**src/rtl/mem_port_arbiter.sv**
```systemverilog
`default_nettype none
// ============================================================================
// Module      : mem_port_arbiter
// Description : Shares one memory port between instruction fetch and the MEM
//               stage. One outstanding transaction, data-over-fetch priority
//               with a starvation guard, response routing to the owner and
//               silent dropping of killed fetch responses.
// Revision    : 1.0 - initial release
// ============================================================================
module mem_port_arbiter #(
    parameter int ADDR_W       = 32,
    parameter int DATA_W       = 32,
    parameter int STARVE_LIMIT = 4
) (
    input  logic                clk,
    input  logic                rst,
    // instruction fetch side
    input  logic                if_req,
    input  logic [ADDR_W-1:0]   if_addr,
    input  logic                if_kill,
    output logic                if_gnt,
    output logic                if_rsp_valid,
    output logic [DATA_W-1:0]   if_rsp_data,
    // data (MEM stage) side
    input  logic                dm_req,
    input  logic                dm_we,
    input  logic [ADDR_W-1:0]   dm_addr,
    input  logic [DATA_W-1:0]   dm_wdata,
    input  logic [DATA_W/8-1:0] dm_be,
    output logic                dm_gnt,
    output logic                dm_rsp_valid,
    output logic [DATA_W-1:0]   dm_rsp_data,
    // memory side
    output logic                mem_req,
    output logic                mem_we,
    output logic [ADDR_W-1:0]   mem_addr,
    output logic [DATA_W-1:0]   mem_wdata,
    output logic [DATA_W/8-1:0] mem_be,
    input  logic                mem_ready,
    input  logic                mem_rsp_valid,
    input  logic [DATA_W-1:0]   mem_rsp_data,
    output logic                busy
);

    localparam int                 C_BE_W  = DATA_W / 8;
    localparam int                 C_CNT_W = $clog2(STARVE_LIMIT + 1);
    localparam logic [C_CNT_W-1:0] C_LIMIT = C_CNT_W'(STARVE_LIMIT);

    typedef enum logic [1:0] {
        S_IDLE = 2'd0,
        S_REQ  = 2'd1,
        S_WAIT = 2'd2
    } state_t;

    state_t              r_state;
    logic [C_CNT_W-1:0]  r_starve_cnt;
    logic                r_owner_dm;     // 0 = fetch owns the port, 1 = data
    logic                r_drop;         // fetch response must be swallowed
    logic                r_mem_we;
    logic [ADDR_W-1:0]   r_mem_addr;
    logic [DATA_W-1:0]   r_mem_wdata;
    logic [C_BE_W-1:0]   r_mem_be;
    logic                r_if_rsp_valid;
    logic [DATA_W-1:0]   r_if_rsp_data;
    logic                r_dm_rsp_valid;
    logic [DATA_W-1:0]   r_dm_rsp_data;

    logic                w_idle;
    logic                w_pick_if;
    logic                w_pick_dm;
    logic                w_if_killed;

    // Arbitration: data wins contention unless fetch has waited out the limit
    assign w_idle      = (r_state == S_IDLE);
    assign w_pick_if   = w_idle & if_req & (~dm_req | (r_starve_cnt == C_LIMIT));
    assign w_pick_dm   = w_idle & dm_req & ~w_pick_if;
    assign w_if_killed = if_kill & ~r_owner_dm;

    // Grants are decided combinationally in IDLE; suppressed while in reset
    assign if_gnt = rst & w_pick_if;
    assign dm_gnt = rst & w_pick_dm;

    assign mem_req      = (r_state == S_REQ);
    assign busy         = ~w_idle;
    assign mem_we       = r_mem_we;
    assign mem_addr     = r_mem_addr;
    assign mem_wdata    = r_mem_wdata;
    assign mem_be       = r_mem_be;
    assign if_rsp_valid = r_if_rsp_valid;
    assign if_rsp_data  = r_if_rsp_data;
    assign dm_rsp_valid = r_dm_rsp_valid;
    assign dm_rsp_data  = r_dm_rsp_data;

    // Transaction sequencer: grant/latch, request phase, response routing
    always_ff @(posedge clk) begin
        if (!rst) begin
            r_state        <= S_IDLE;
            r_starve_cnt   <= '0;
            r_owner_dm     <= 1'b0;
            r_drop         <= 1'b0;
            r_mem_we       <= 1'b0;
            r_mem_addr     <= '0;
            r_mem_wdata    <= '0;
            r_mem_be       <= '0;
            r_if_rsp_valid <= 1'b0;
            r_if_rsp_data  <= '0;
            r_dm_rsp_valid <= 1'b0;
            r_dm_rsp_data  <= '0;
        end else begin
            // responses are single-cycle pulses
            r_if_rsp_valid <= 1'b0;
            r_if_rsp_data  <= '0;
            r_dm_rsp_valid <= 1'b0;
            r_dm_rsp_data  <= '0;
            case (r_state)
                S_IDLE: begin
                    if (w_pick_if || w_pick_dm) begin
                        r_owner_dm <= w_pick_dm;
                        r_drop     <= w_pick_if & if_kill;
                        r_state    <= S_REQ;
                        if (w_pick_dm) begin
                            r_mem_we    <= dm_we;
                            r_mem_addr  <= dm_addr;
                            r_mem_wdata <= dm_wdata;
                            r_mem_be    <= dm_be;
                        end else begin
                            r_mem_we    <= 1'b0;
                            r_mem_addr  <= if_addr;
                            r_mem_wdata <= '0;
                            r_mem_be    <= '0;
                        end
                        // count only data wins that left a fetch waiting
                        if (w_pick_if || !if_req) begin
                            r_starve_cnt <= '0;
                        end else if (r_starve_cnt != C_LIMIT) begin
                            r_starve_cnt <= r_starve_cnt + 1'b1;
                        end
                    end
                end
                S_REQ: begin
                    r_drop <= r_drop | w_if_killed;
                    if (mem_ready) begin
                        r_state <= S_WAIT;
                    end
                end
                S_WAIT: begin
                    if (mem_rsp_valid) begin
                        r_state <= S_IDLE;
                        r_drop  <= 1'b0;
                        if (r_owner_dm) begin
                            r_dm_rsp_valid <= 1'b1;
                            r_dm_rsp_data  <= r_mem_we ? '0 : mem_rsp_data;
                        end else if (!(r_drop || if_kill)) begin
                            r_if_rsp_valid <= 1'b1;
                            r_if_rsp_data  <= mem_rsp_data;
                        end
                    end else begin
                        r_drop <= r_drop | w_if_killed;
                    end
                end
                default: begin
                    r_state <= S_IDLE;
                end
            endcase
        end
    end

endmodule
`default_nettype wire

```
**config.mk**
```make
export PLATFORM = asap7
export DESIGN_NAME = mem_port_arbiter
export DESIGN_NICKNAME = d
export VERILOG_FILES = /design/src/rtl/mem_port_arbiter.sv
export SDC_FILE = /design/constraint.sdc
export NUM_CORES = 1
export LEC_CHECK = 0
export BUFFER_PORTS_ARGS = -buffer_cell BUFx2_ASAP7_75t_R
export CAP_MARGIN = 10
export CORE_MARGIN = 1.5
export CORE_UTILIZATION = 25
export CORNER = WC
export DETAILED_ROUTE_END_ITERATION = 10
export GPL_TIMING_DRIVEN = 0
export PLACE_DENSITY = 0.53
export SETUP_SLACK_MARGIN = 2.0
export SYNTH_ARGS = -nofsm -noshare
export SYNTH_HDL_FRONTEND = slang
export SYNTH_SLANG_ARGS = --single-unit
```
**constraint.sdc**
```tcl
# times in ps, capacitances in fF
create_clock -name clk -period 490 [get_ports clk]
set_clock_uncertainty 15 [all_clocks]
set_input_delay 24.5 -clock clk [delete_from_list [all_inputs] [get_ports clk]]
set_output_delay 24.5 -clock clk [all_outputs]
set_load 1 [all_outputs]
```
# After elaboration in Yosys (flattened, before gate mapping)
# Index checks and enable logic that the tools add are counted.
# totals
regBits,142
inputBits,140
output_inout_bits,139
elab_cells,67
# op_classes
n_addsub,1
eq_ne,7
mux,15
bitwise,17
reduce_logical,15
# ops
operator,n
32-bit 2-to-1 mux,2
5-bit OR reduction,2
3-bit AND reduction,3
1-bit AND,8
1-bit NOT,7
2-bit 2-to-1 mux,3
3-bit 2-to-1 mux,2
2-bit one-hot mux with 3 select lines,1
1-bit 2-to-1 mux,5
4-bit 2-to-1 mux,1
"2-bit by 1-bit != test with 1-bit output, second input constant",2
2-bit AND reduction,2
4-bit OR reduction,1
"3-bit by 1-bit adder with 3-bit output, second input constant",1
"3-bit == test, second input constant",1
1-bit logical OR,3
"3-bit != test, second input constant",1
1-bit one-hot mux with 3 select lines,1
3-bit nonzero test,1
"2-bit by 1-bit == test with 1-bit output, second input constant",1
"2-bit == test, second input constant",1
2-bit zero test,1
"2-bit != test, second input constant",1
1-bit OR,2
2 further kinds,2

# Longest topological paths before layout
# Gate-level depths: netlist of the first run.
# depth
ltp_word,8
ltp_mapped,7
depth_no_buf,4

# Least setup slack after synthesis of the first run
# OpenSTA, ideal clock, no wires.
# synth_path
path_kind,reg2reg
start,register r_starve_cnt[0]
end,"register r_mem_be[0], in the netlist mem_be[0]"
setup_ps,27.3
arrival_ps,338.0
required_time_ps,447.7
slack_ps,109.7
stages_incl_launch_ff,8
n_path_buf,3
period_less_slack_ps,380.3
path_cell_list,DFFHQNx1 -> NAND2x2 -> OR3x1 -> AND4x2 -> BUFx6f -> BUFx12f -> AO32x1 -> BUFx3
# synth_between
elab_chain_cells,7
elab_cells_between_ends,8
cone_classes,eq/ne: 1; mux: 1; bitwise: 4; reduce/logical: 2
# synth_lines
item,line,source
start: declaration,56,logic [C_CNT_W-1:0] r_starve_cnt;
start signal: assignment,136,r_starve_cnt <= r_starve_cnt + 1'b1;
3-bit == test (*),75,assign w_pick_if = w_idle & if_req & (~dm_req | (r_starve_cnt == C_LIMIT));
1-bit OR (*),75,
1-bit AND (*),75,
1-bit NOT,76,assign w_pick_dm = w_idle & dm_req & ~w_pick_if;
1-bit AND,76,
1-bit logical OR,117,if (w_pick_if || w_pick_dm) begin
2-bit AND reduction (no line),-,
end signal: assignment,125,r_mem_be <= dm_be;
end: declaration,62,logic [C_BE_W-1:0] r_mem_be;
# Every way passes the cells marked *; elsewhere a longest branch is shown, timed or not.
# A chain may end at the register's enable or synchronous reset.

# Final worst setup path of the first run
# layout_path
start,register r_starve_cnt[0]
end,output dm_gnt
# layout_between
elab_chain_cells,6
# layout_lines
item,line,source
3-bit == test,75,
1-bit OR,75,
1-bit AND,75,
1-bit NOT,76,
1-bit AND,76,
1-bit AND,81,assign dm_gnt = rst & w_pick_dm;
end: declaration,30,"output logic dm_gnt,"
# No other way between the ends.

==> key figures, run 1 <==
Run status
  – Status: finished clean

Final layout
  – FF/Latch Area: between 40 and 50 um2
  – Post-Layout Cell Count: around 1600
  – Footprint of the multi-input gates: 26.8 um2
  – Ant diodes: 0
  – Final net count: ~1600
  – Fillcell total: about 1600
  – Synth-to-layout area growth: 80.7%
  – Share of cells above drive strength 1: 71.5%

Synthesis
  – Number of synthesized register bits: 142
  – Post-synth ARST share: 0%
  – Seq/Total Area, Yosys: 51.2%
  – Area of the mapped netlist: 80.8 um2
  – Post-Syn Area per Cell: 0.127 um2
  – Yosys cell types: 28
  – Yosys Warn Count: 1
  – Most common flop cell mapped by yosys: DFFHQNx1
  – Syn Nets: ~770
  – Post-Synthesis Cells: around 630

Timing
  – Fin crit period: 466 ps
  – Fmax: between 2000 and 2500 MHz
  – Rel. slew slack: 67.3%
  – Final Max Slew Viols: 0
  – Endpoints failing hold: 0
  – Setup TNS Final: 0 ps
  – Final period utilization: 95.0%
  – # setup viols final: 0
  – RSZ-0062 raised after global routing: no
  – Worst Tran Pin Value: ~100 ps

Worst hold path
  – Hold EP: if_rsp_valid$_SDFF_PP0_
  – Min-Delay Startpoint: if_kill
  – Hold Path Depth: 5
  – Worst min path class: input pin to flop

Power and ir drop
  – Worst VDD drop: approximately 0.0019 V
  – Leak: roughly 2100 nW
  – Total power: about 750 uW
  – Pwr Density: slightly above 5000 nW/um2

CTS
  – Clock buffer depth: 2
  – CTS tree: built
  – Clock net sink count: about 140
  – Clock transition at path regs: 23 ps
  – Root Driver: BUFx4
  – H-tree depth: 4
  – Post_cts resized: 0
  – Worst skew pair latency: approximately 130 ps
  – Cts bufs inserted: 17

Routing
  – First DRT Iteration DRCs: between 100 and 150
  – Antenna-violating nets left: 0
  – TritonRoute pass-1 iters: 4
  – Vias per cell: ~5.4
  – DRC Markers: 0
  – M4 WL: approximately 300 um
  – WL/cell: 1.73 um
  – M3 wire length: about 1200 um
  – Routed via count: 8481
  – WL final: between 2000 and 3000 um
  – DRT M2 WL: between 1000 and 1500 um

Critical path
  – Arrival @ worst endpoint: around 430 ps
  – Reg2reg end: mem_addr[14]$_SDFFE_PN0P_
  – CP Max Fanout: 10
  – CP Class: flop to output pin
  – FF-to-FF path depth: 9
  – R2r startpoint: r_state[0]$_SDFFE_PN0P_
  – Flop-to-flop setup slack: 48 ps
  – Crit end category: output pin
  – CP required: between 400 and 500 ps
  – CP startpoint kind: flop

Floorplanning
  – Starting Density: approximately a quarter
  – Ports: 279
  – Cell Rows: between 60 and 70
  – Die Outline Area: 440 um2
  – Core ar.: roughly 320 um2
  – Die H: roughly 21 um
  – Die Width: 21.0 um

Flow run
  – Max-Cap Viols: 0

GRT
  – Total GRT Usage: 6.84%
  – First-pass GRT wire length: approximately 3700 um
  – Largest net degree at the start of global routing: 17
  – Number of global-route vias before repair: ~7200
  – Grt ovf: 0

Placed design
  – Placed instance count: 1043
  – Port Buffers: ~280
  – Dpl hpwl: roughly 1800 um
  – Gpl congestion: approximately 0.56
-- metrics by stage --
| stage | cell area (um2) | worst slack, ps | hold WS (ps) | util, % |
|---|---|---|---|---|
| 6_report | 146 | 24.5 | 7.07 | 45.7 |
| 5_1_grt | 146 | 2.86 | 2.33 | 45.7 |
| 4_1_cts | 127 | 5.05 | -65.8 | 39.6 |
| 3_5_place_dp | 105 | 83.8 | 41.9 | 32.8 |
| 3_3_place_gp | 105 | 83.0 | 41.8 | 32.8 |
| 2_1_floorplan | 80.8 | 110 | 13.4 | - |
-- layout make-up --
| class | instances | area share (%) |
|---|---|---|
| timing repair buffer | 766 | 38.2 |
| multi-input combinational | 270 | 18.4 |
| clock buffer | 24 | 3.45 |
| tap | 132 | 2.64 |
| buffer | 77 | 4.26 |
| sequential | 142 | 28.3 |
| clock inverter | 6 | 0.339 |
| inverter | 145 | 4.36 |
-- Yosys cell counts, types with 2 or more instances --
library cell | count | area share [%]
AOI21x1 | 3 | 0.43
DFFHQNx1 | 142 | 51
AO21x1 | 34 | 3.7
OAI21x1 | 3 | 0.43
OR3x1 | 2 | 0.22
INVx2 | 2 | 0.14
AO32x1 | 37 | 5.3
AND2x2 | 70 | 7.6
AND4x2 | 2 | 0.29
AND3x1 | 35 | 3.8
BUFx6f | 2 | 0.36
BUFx3 | 16 | 1.7
NOR2x1 | 4 | 0.43
OA211x2 | 2 | 0.29
BUFx2 | 57 | 5.1
AND4x1 | 3 | 0.38
OA31x2 | 2 | 0.54
INVx1 | 143 | 7.7
OA21x2 | 66 | 8.3
-- per-layer routing --
layer	up-vias	global-route usage, %	share of wire [%]
M4	151	4.35	11
M7	-	0	0
M2	4289	13.8	37
M6	0	0	0
M5	2	3.71	6.2
M1	3532	-	-
M3	507	12.1	45
-- sequential cells by signal, indices dropped and copies added (netlist names) --
register	cells
dm_rsp_data	32
if_rsp_data	32
mem_addr	32
mem_wdata	32
mem_be	4
r_starve_cnt	3
r_state	2
dm_rsp_valid	1
if_rsp_valid	1
mem_we	1
r_drop	1
r_owner_dm	1
-- critical path, cell delays in order, from the launching register on --
cell	delay [ps]
DFFHQNx1	94
NAND2x2	29
OR3x1	29
AND4x2	61
BUFx6f	32
BUFx12f	25
BUFx2	28
-- cells in the final DEF (no fill, tap or decap), types with 2 or more instances in the layout --
cell type | netlist | layout
AND2x2 | 70 | 70
AND3x1 | 35 | 35
AND4x1 | 3 | 3
AND4x2 | 2 | 2
AO21x1 | 34 | 34
AO32x1 | 37 | 37
AOI21x1 | 3 | 3
BUFx10 | 0 | 19
BUFx2 | 57 | 824
BUFx24 | 0 | 2
BUFx3 | 16 | 16
BUFx4f | 1 | 2
BUFx6f | 2 | 2
DFFHQNx1 | 142 | 142
INVx1 | 143 | 143
INVx2 | 2 | 2
INVx3 | 0 | 4
INVx5 | 0 | 2
NOR2x1 | 4 | 4
OA211x2 | 2 | 2
OA21x2 | 66 | 66
OA31x2 | 2 | 2
OAI21x1 | 3 | 3
OR3x1 | 2 | 2
-- where the power goes --
| group | switching (mW) | internal (mW) |
|---|---|---|
| Sequential | 0.00448 | 0.291 |
| Combinational | 0.0669 | 0.108 |
| Clock | 0.107 | 0.173 |
-- logic make-up (layout without fill, tap and decap cells) --
| family | after synthesis | after routing | share of synthesized area (%) |
|---|---|---|---|
| AOI/OAI and AO/OA | 148 | 148 | 19.3 |
| buffers and inverters | 222 | 1018 | 15.6 |
| xor gates and xnor gates | 3 | 3 | 0.613 |
| DFF | 142 | 142 | 51.2 |
| and+or+nand+nor | 119 | 119 | 13.2 |
-- worst max path at each step --
stage | from | to | slack (ps) | cells after the start
global route | r_starve_cnt[0]$_SDFFE_PN0P_ | dm_gnt | 3 | 6
detailed placement | r_starve_cnt[0]$_SDFFE_PN0P_ | mem_wdata[0]$_SDFFE_PN0P_ | 84 | 7
finish | r_starve_cnt[0]$_SDFFE_PN0P_ | dm_gnt | 24 | 6
CTS | r_state[0]$_SDFFE_PN0P_ | dm_gnt | 5 | 6
floorplan | r_starve_cnt[0]$_SDFFE_PN0P_ | mem_be[0]$_SDFFE_PN0P_ | 110 | 7
global placement | r_starve_cnt[0]$_SDFFE_PN0P_ | mem_be[2]$_SDFFE_PN0P_ | 83 | 7
-- repair_timing --
item	in CTS	in global routing
setup buffers	4	7
pin swaps	1	0
hold endpoints to repair	138	60
hold buffers	218	260
endpoints found under the setup margin	1	1
Note: power is estimated with default switching activity, not from simulation.
==> inputs of run 2 (changes only) <==
--- a/config.mk
+++ b/config.mk
@@ -5,14 +5,15 @@
 export SDC_FILE = /design/constraint.sdc
 export NUM_CORES = 1
 export LEC_CHECK = 0
-export BUFFER_PORTS_ARGS = -buffer_cell BUFx2_ASAP7_75t_R
+export ABC_AREA = 1
+export BUFFER_PORTS_ARGS = -buffer_cell BUFx4_ASAP7_75t_R
 export CAP_MARGIN = 10
 export CORE_MARGIN = 1.5
 export CORE_UTILIZATION = 25
 export CORNER = WC
 export DETAILED_ROUTE_END_ITERATION = 10
 export GPL_TIMING_DRIVEN = 0
-export PLACE_DENSITY = 0.53
+export PLACE_DENSITY = 0.52
 export SETUP_SLACK_MARGIN = 2.0
 export SYNTH_ARGS = -nofsm -noshare
 export SYNTH_HDL_FRONTEND = slang
==> run 2 against run 1 <==
The flow now finishes with violations (hold timing). Fmax fell by 2.5%. Register-to-register slack got worse by 17 ps. Sequential cell count did not move. Sequential share of layout area fell by 2.6 points. Non-clock buffer count fell by 20. Total power rose by 14%. Die area rose by 3.4%. Synthesized cell count rose by 5.7%. Clock power rose by 25%. Critical path depth rose by 2. Critical endpoint unchanged.
==> key figures, run 2 <==
Run status
  – Status: complete, but fails checks
  – Failing checks: hold timing

Power and ir drop
  – Sw power: 210 uW (+17%)
  – Worst VDD drop: 0.00227 V (+22%)
  – Leak: 2450 nW (+17%)
  – Comb pwr share: 23.8% (+0.4 points)
  – Pint: 648 uW (+13%)
  – Total power: 860 uW (+14%)
  – Reg power frac: 35.4% (-3.9 points)
  – Pwr Density: 5350 nW/um2 (+3.7%)
  – Net Sw Frac: 24.4% (+0.67 points)
  – Clock Power Share: 40.8% (+3.5 points)

Synthesis
  – Yosys Warn Count: 1 (unchanged)
  – Area leader, netlist: DFFHQNx1
  – Synth top cells by count: INVx1, DFFHQNx1, AOI21x1
  – Number of synthesized register bits: 142 (unchanged)
  – Area of the mapped netlist: 84.1 um2 (+4.0%)
  – Yosys cell types: 21 (-25%)
  – Post-synth top area share: 49.3% (-2.0 points)
  – Post-Syn Area per Cell: 0.125 um2 (-1.6%)
  – Post-Synthesis Cells: 670 (+5.7%)
  – Post-synth ARST share: 0% (unchanged)
  – Seq/Total Area, Yosys: 49.3% (-2.0 points)
  – Most common flop cell mapped by yosys: DFFHQNx1
  – Syn Nets: 810 (+4.7%)
  – Most frequent cell after synthesis: INVx1
  – Top cells by area, synth: DFFHQNx1, AOI21x1, OAI21x1

Routing
  – WL final: 2810 um (+4.0%)
  – M3 wire length: 1250 um (+1.9%)
  – Antenna-violating nets left: 0 (unchanged)
  – First DRT Iteration DRCs: 53 (-50%)
  – Vias per cell: 5.28 (-2.7%)
  – Routed via count: 8564 (+0.98%)
  – DRT M2 WL: 1070 um (+6.5%)
  – TritonRoute pass-1 iters: 4 (unchanged)
  – WL/cell: 1.73 um (+0.25%)
  – M4 WL: 342 um (+14%)
  – DRC Markers: 0 (unchanged)

Timing
  – Final period utilization: 97.5% (+2.5 points)
  – Setup TNS Final: 0 ps (unchanged)
  – Rel. slew slack: 67.8% (+0.47 points)
  – RSZ-0062 raised after global routing: yes
  – Endpoints failing hold: 27 (+27)
  – # setup viols final: 0 (unchanged)
  – Fmax: 2090 MHz (-2.5%)
  – Fin crit period: 478 ps (+12.1 ps)
  – Final Max Slew Viols: 0 (unchanged)
  – Final setup margin: 12.4 ps (-12.1 ps)
  – Hold slack final: -17.6 ps (-24.7 ps)
  – Worst Tran Pin Value: 103 ps (-1.49 ps)

Final layout
  – Fin util: 48.5% (+2.8 points)
  – Ant diodes: 0 (unchanged)
  – Final net count: 1614 (+3.5%)
  – Share of cells above drive strength 1: 62.4% (-9.1 points)
  – Synth-to-layout area growth: 91.2%
  – Commonest non-fill, non-tap cell in the layout: BUFx2
  – Post-Layout Cell Count: 1621 (+3.8%)
  – Commonest cells after routing, fill and taps aside: BUFx2, BUFx4, INVx1

CTS
  – Clock net sink count: 142 (unchanged)
  – Worst skew pair latency: 128 ps (+2 ps)
  – Cts bufs inserted: 17 (unchanged)
  – H-tree depth: 4 (unchanged)
  – CTS tree: built
  – Root Driver: BUFx4
  – Clock buffer depth: 2 (unchanged)
  – Clock transition at path regs: 25 ps (+2 ps)

Critical path
  – CP Class: flop to output pin
  – Flop-to-flop setup slack: 31 ps (-17 ps)
  – Crit path cell chain: NAND2x2 > BUFx2 > NOR2x1 > AOI21x1 > NAND2x1 > BUFx6f > INVx1 > BUFx4
  – Crit end category: output pin
  – Arrival @ worst endpoint: 438 ps (+12 ps)
  – CP bufs+invs: 4 (+1)
  – Start point of the critical path: r_state[0]$_SDFFE_PN0P_
  – CP max stage delay: 92 ps (-3 ps)
  – Slowest stage cell on the critical path: DFFHQNx1
  – CP startpoint kind: flop
  – CP required: 451 ps (about the same)
  – CP delay by family, top: buffers and inverters
  – CP Max Fanout: 3 (-7)
  – R2r startpoint: r_state[0]$_SDFFE_PN0P_

Worst hold path
  – Worst min path class: input pin to flop
  – Min-Delay Startpoint: dm_addr[31]

GRT
  – Total GRT Usage: 6.86% (+0.026 points)
  – Number of global-route vias before repair: 7260 (+0.26%)
  – Largest net degree at the start of global routing: 17 (unchanged)
  – First-pass GRT wire length: 3890 um (+5.2%)
  – Grt ovf: 0 (unchanged)

Floorplanning
  – Ports: 279 (unchanged)
  – Cell Rows: 67 (+1.5%)
  – Core ar.: 331 um2 (+3.7%)
  – Starting Density: 25.4% (+0.085 points)
  – Die H: 21.3 um (+1.7%)
  – Die Outline Area: 455 um2 (+3.4%)
  – Die Width: 21.3 um (+1.7%)

Placed design
  – Placed instance count: 1081 (+3.6%)
  – Pre-CTS WS: 4.76 ps (-79.1 ps)
  – Gpl congestion: 0.540 (-2.8%)
  – Dpl hpwl: 1910 um (+6.4%)
  – Port Buffers: 277 (unchanged)

Flow run
  – Max-Cap Viols: 0 (unchanged)
==> run 2: cells by family (layout without fill, tap and decap cells) <==
family,after synthesis,in the layout,share of synthesized area [%]
buffers and inverters,222,1039,13.2
AND/OR/NAND/NOR,124,124,13.2
AO/OA/AOI/OAI,180,180,23.9
flip-flops,142,142,49.3
XOR/XNOR,2,2,0.382
==> run 2: area by class of cell <==
| cell class | instances | area [um2] |
|---|---|---|
| Timing Repair Buffer | 785 | 65.3 |
| Multi-Input combinational cell | 306 | 31.6 |
| Clock inverter | 4 | 0.598 |
| Inverter | 184 | 8.08 |
| Clock buffer | 28 | 6.79 |
| Sequential cell | 142 | 41.4 |
| Fill cell | 1657 | 170 |
| Buffer | 38 | 3.09 |
| Tap cell | 134 | 3.91 |
==> run 2: per-layer routing <==
metal	share of wire, %	track usage (%)
M2	38	14.4
M3	45	12.0
M4	12	4.98
M5	5.2	2.69
M6	0	0
M7	0	0
==> run 2: per-stage QoR <==
stage	instance area, um2	hold WS [ps]
5_1_grt	161	-24.0
4_1_cts	141	-80.2
2_1_floorplan	84.1	12.9
3_5_place_dp	116	53.8
3_3_place_gp	116	53.7
6_report	161	-17.6
==> run 2: power by group through the flow <==
stage               combinational (mW)  sequential [mW]  clock (mW)
floorplan                       0.0824            0.312           0
global placement                 0.148            0.313           0
detailed placement               0.148            0.314           0
CTS                              0.178            0.304       0.357
global route                     0.216            0.305       0.366
finish                           0.205            0.304       0.351
==> run 2: path summary, 6_finish.rpt <==
check / end / cells past startpoint
min reg2reg: dm_rsp_valid$_SDFF_PN0_ / 1
min: mem_addr[31]$_SDFFE_PN0P_ / 5
max reg2reg: r_starve_cnt[2]$_SDFFE_PN0P_ / 9
max: dm_gnt / 8
==> run 2: what timing repair did <==
action                                  in CTS  in global routing
cloned                                       0                  0
hold buffers                               227                271
endpoints found under the setup margin       1                 33
endpoints found under the hold margin      142                109
resized for setup                            3                  0
pin swaps                                    4                  1
setup buffers                                8                  2
==> run 2: worst reg2reg max path: cells and delay by family, from the launching register on <==
| family | cells | stage delay [ps] |
|---|---|---|
| buffers and inverters | 5 | 212 |
| DFF | 1 | 92 |
| AOI/OAI and AO/OA | 3 | 84 |
| and+or+nand+nor | 1 | 32 |
==> inputs of run 3 (changes only) <==
--- a/config.mk
+++ b/config.mk
@@ -5,7 +5,6 @@
 export SDC_FILE = /design/constraint.sdc
 export NUM_CORES = 1
 export LEC_CHECK = 0
-export ABC_AREA = 1
 export BUFFER_PORTS_ARGS = -buffer_cell BUFx4_ASAP7_75t_R
 export CAP_MARGIN = 10
 export CORE_MARGIN = 1.5
@@ -13,8 +12,9 @@
 export CORNER = WC
 export DETAILED_ROUTE_END_ITERATION = 10
 export GPL_TIMING_DRIVEN = 0
-export PLACE_DENSITY = 0.52
+export PLACE_DENSITY = 0.53
 export SETUP_SLACK_MARGIN = 2.0
+export SKIP_CTS_REPAIR_TIMING = 1
 export SYNTH_ARGS = -nofsm -noshare
 export SYNTH_HDL_FRONTEND = slang
 export SYNTH_SLANG_ARGS = --single-unit
==> run 3 against run 2 <==
The flow still finishes with violations (hold timing). First-iteration DRC count up 64%. Setup slack better by 15 ps. Core utilization down 6.4 points. Cell area down 16%. Worst hold slack worse by 28 ps. Non-clock buffer count down 245. Sequential power down 3%. Routed wire length down 12%. Largest power group is now registers.
==> key figures, run 3 (synthesized netlist as in run 1, its figures left out) <==
Critical path
  – CP Max Fanout: 12 (+9)
  – CP Class: flop to output pin
  – Arrival @ worst endpoint: 423 ps (-15 ps)
  – CP required: 451 ps (about the same)
  – CP startpoint kind: flop
  – FF-to-FF path depth: 8 (-1)
  – Crit end category: output pin

Timing
  – # setup viols final: 0 (unchanged)
  – Fmax: 2160 MHz (+3.2%)
  – Endpoints failing hold: 43 (+59%)
  – Hold slack final: -45.7 ps (-28.1 ps)
  – RSZ-0062 raised after global routing: no
  – Worst Tran Pin Value: 99.2 ps (-3.91 ps)
  – Rel. slew slack: 69.0% (+1.2 points)
  – Setup TNS Final: 0 ps (unchanged)
  – Final setup margin: 27.2 ps (+14.8 ps)
  – Final Max Slew Viols: 0 (unchanged)
  – Final period utilization: 94.4% (-3.0 points)
  – Fin crit period: 463 ps (-14.8 ps)

Worst hold path
  – Hold Path Depth: 3 (-2)
  – Worst min path class: input pin to flop

Routing
  – TritonRoute pass-1 iters: 4 (unchanged)
  – First DRT Iteration DRCs: 87 (+64%)
  – Routed via count: 7176 (-16%)
  – Antenna-violating nets left: 0 (unchanged)
  – WL final: 2470 um (-12%)
  – Vias per cell: 5.52 (+4.6%)
  – DRC Markers: 0 (unchanged)
  – WL/cell: 1.90 um (+9.8%)

Placed design
  – Port Buffers: 277 (unchanged)
  – Pre-CTS WS: 86.0 ps (+81.2 ps)
  – Placed instance count: 1043 (-3.5%)
  – Gpl congestion: 0.552 (+2.2%)
  – Dpl hpwl: 1830 um (-4.1%)
  – Placed Area: 113 um2 (-2.8%)

Final layout
  – Post-Layout Cell Count: 1299 (-20%)
  – Synth-to-layout area growth: 66.4%
  – Fin util: 42.1% (-6.4 points)
  – Ant diodes: 0 (unchanged)
  – Commonest non-fill, non-tap cell in the layout: BUFx2
  – Fillcell total: 1552 (-6.3%)
  – Final net count: 1294 (-20%)
  – FF/Latch Area: 41.4 um2 (unchanged)
  – Design area: 135 um2 (-16%)
  – Share of cells above drive strength 1: 65.0% (+2.6 points)
  – Commonest cells after routing, fill and taps aside: BUFx2, BUFx4, INVx1
  – Footprint of the multi-input gates: 26.8 um2 (-15%)

Floorplanning
  – Cell Rows: 66 (-1.5%)
  – Ports: 279 (unchanged)
  – Die Width: 21.0 um (-1.7%)
  – Core ar.: 319 um2 (-3.5%)
  – Starting Density: 25.3% (-0.085 points)
  – Die H: 21.0 um (-1.7%)
  – Die Outline Area: 440 um2 (-3.3%)

CTS
  – H-tree depth: 4 (unchanged)
  – Cts bufs inserted: 17 (unchanged)
  – Clock transition at path regs: 24 ps (about the same)
  – CTS tree: built
  – Clock buffer depth: 2 (unchanged)
  – Root Driver: BUFx4
  – Worst skew pair latency: 125 ps (-3 ps)
  – Clock net sink count: 142 (unchanged)

Flow run
  – Max-Cap Viols: 0 (unchanged)

GRT
  – Total GRT Usage: 6.26% (-0.60 points)
  – First-pass GRT wire length: 3330 um (-14%)
  – Grt ovf: 0 (unchanged)
  – Largest net degree at the start of global routing: 17 (unchanged)
  – Number of global-route vias before repair: 5911 (-19%)

Run status
  – Status: complete, but fails checks
  – Failing checks: hold timing

Power and ir drop
  – Pwr Density: 5350 nW/um2 (about the same)
  – Leak: 2110 nW (-14%)
  – Worst VDD drop: 0.00226 V (-0.60%)
==> run 3: changes by cell type in the layout (fill, tap and decap cells not counted), moves of 6 or more <==
cell / previous run / this run
OAI21x1: 71 / 3
BUFx3: 4 / 16
INVx1: 182 / 143
OR3x1: 38 / 2
AOI21x1: 72 / 3
BUFx2: 539 / 282
NOR2x1: 10 / 4
AO32x1: 0 / 37
AND3x1: 1 / 35
OA21x2: 2 / 66
==> run 3: layout make-up <==
type | instances | area share [%]
Buffer | 76 | 4.43
Clock buffer | 22 | 3.24
Clock inverter | 10 | 0.813
Inverter | 145 | 4.74
Multi-Input combinational cell | 270 | 19.9
Sequential cell | 142 | 30.8
Tap cell | 132 | 2.86
Timing Repair Buffer | 502 | 33.2
==> run 3: layer usage <==
layer	share of wire (%)	wire length [um]	track usage, %
M5	8.7	216	4.32
M6	0	0	0
M4	12	301	4.47
M3	41	1010	9.88
M2	38	945	12.8
M7	0	0	0
==> run 3: where the power goes <==
part | switching (mW) | leakage (nW) | total, mW | internal, mW
clock network | 0.115 | 104 | 0.267 | 0.152
registers | 0.00444 | 374 | 0.296 | 0.291
logic | 0.0572 | 1630 | 0.157 | 0.0982
==> run 3: final timing paths <==
path | slack, ps | startpoint | to
max | 27 | r_starve_cnt[0]$_SDFFE_PN0P_ | dm_gnt
min | -46 | dm_wdata[23] | mem_wdata[23]$_SDFFE_PN0P_
max reg2reg | 49 | r_starve_cnt[0]$_SDFFE_PN0P_ | mem_wdata[9]$_SDFFE_PN0P_
min reg2reg | 97 | r_owner_dm$_SDFFE_PN0P_ | r_owner_dm$_SDFFE_PN0P_
==> run 3: critical path, cell delays in order, from the launching register on <==
cell and delay, ps:
DFFHQNx1 99, NAND2x2 37, OR3x1 31, AND4x2 56
BUFx6f 36, BUFx4 39
==> run 3: through the flow <==
stage               power, mW  hold slack [ps]
floorplan               0.383             13.4
global placement        0.442             53.4
detailed placement      0.442             53.6
CTS                     0.706            -83.9
global route            0.744            -54.0
finish                  0.720            -45.7
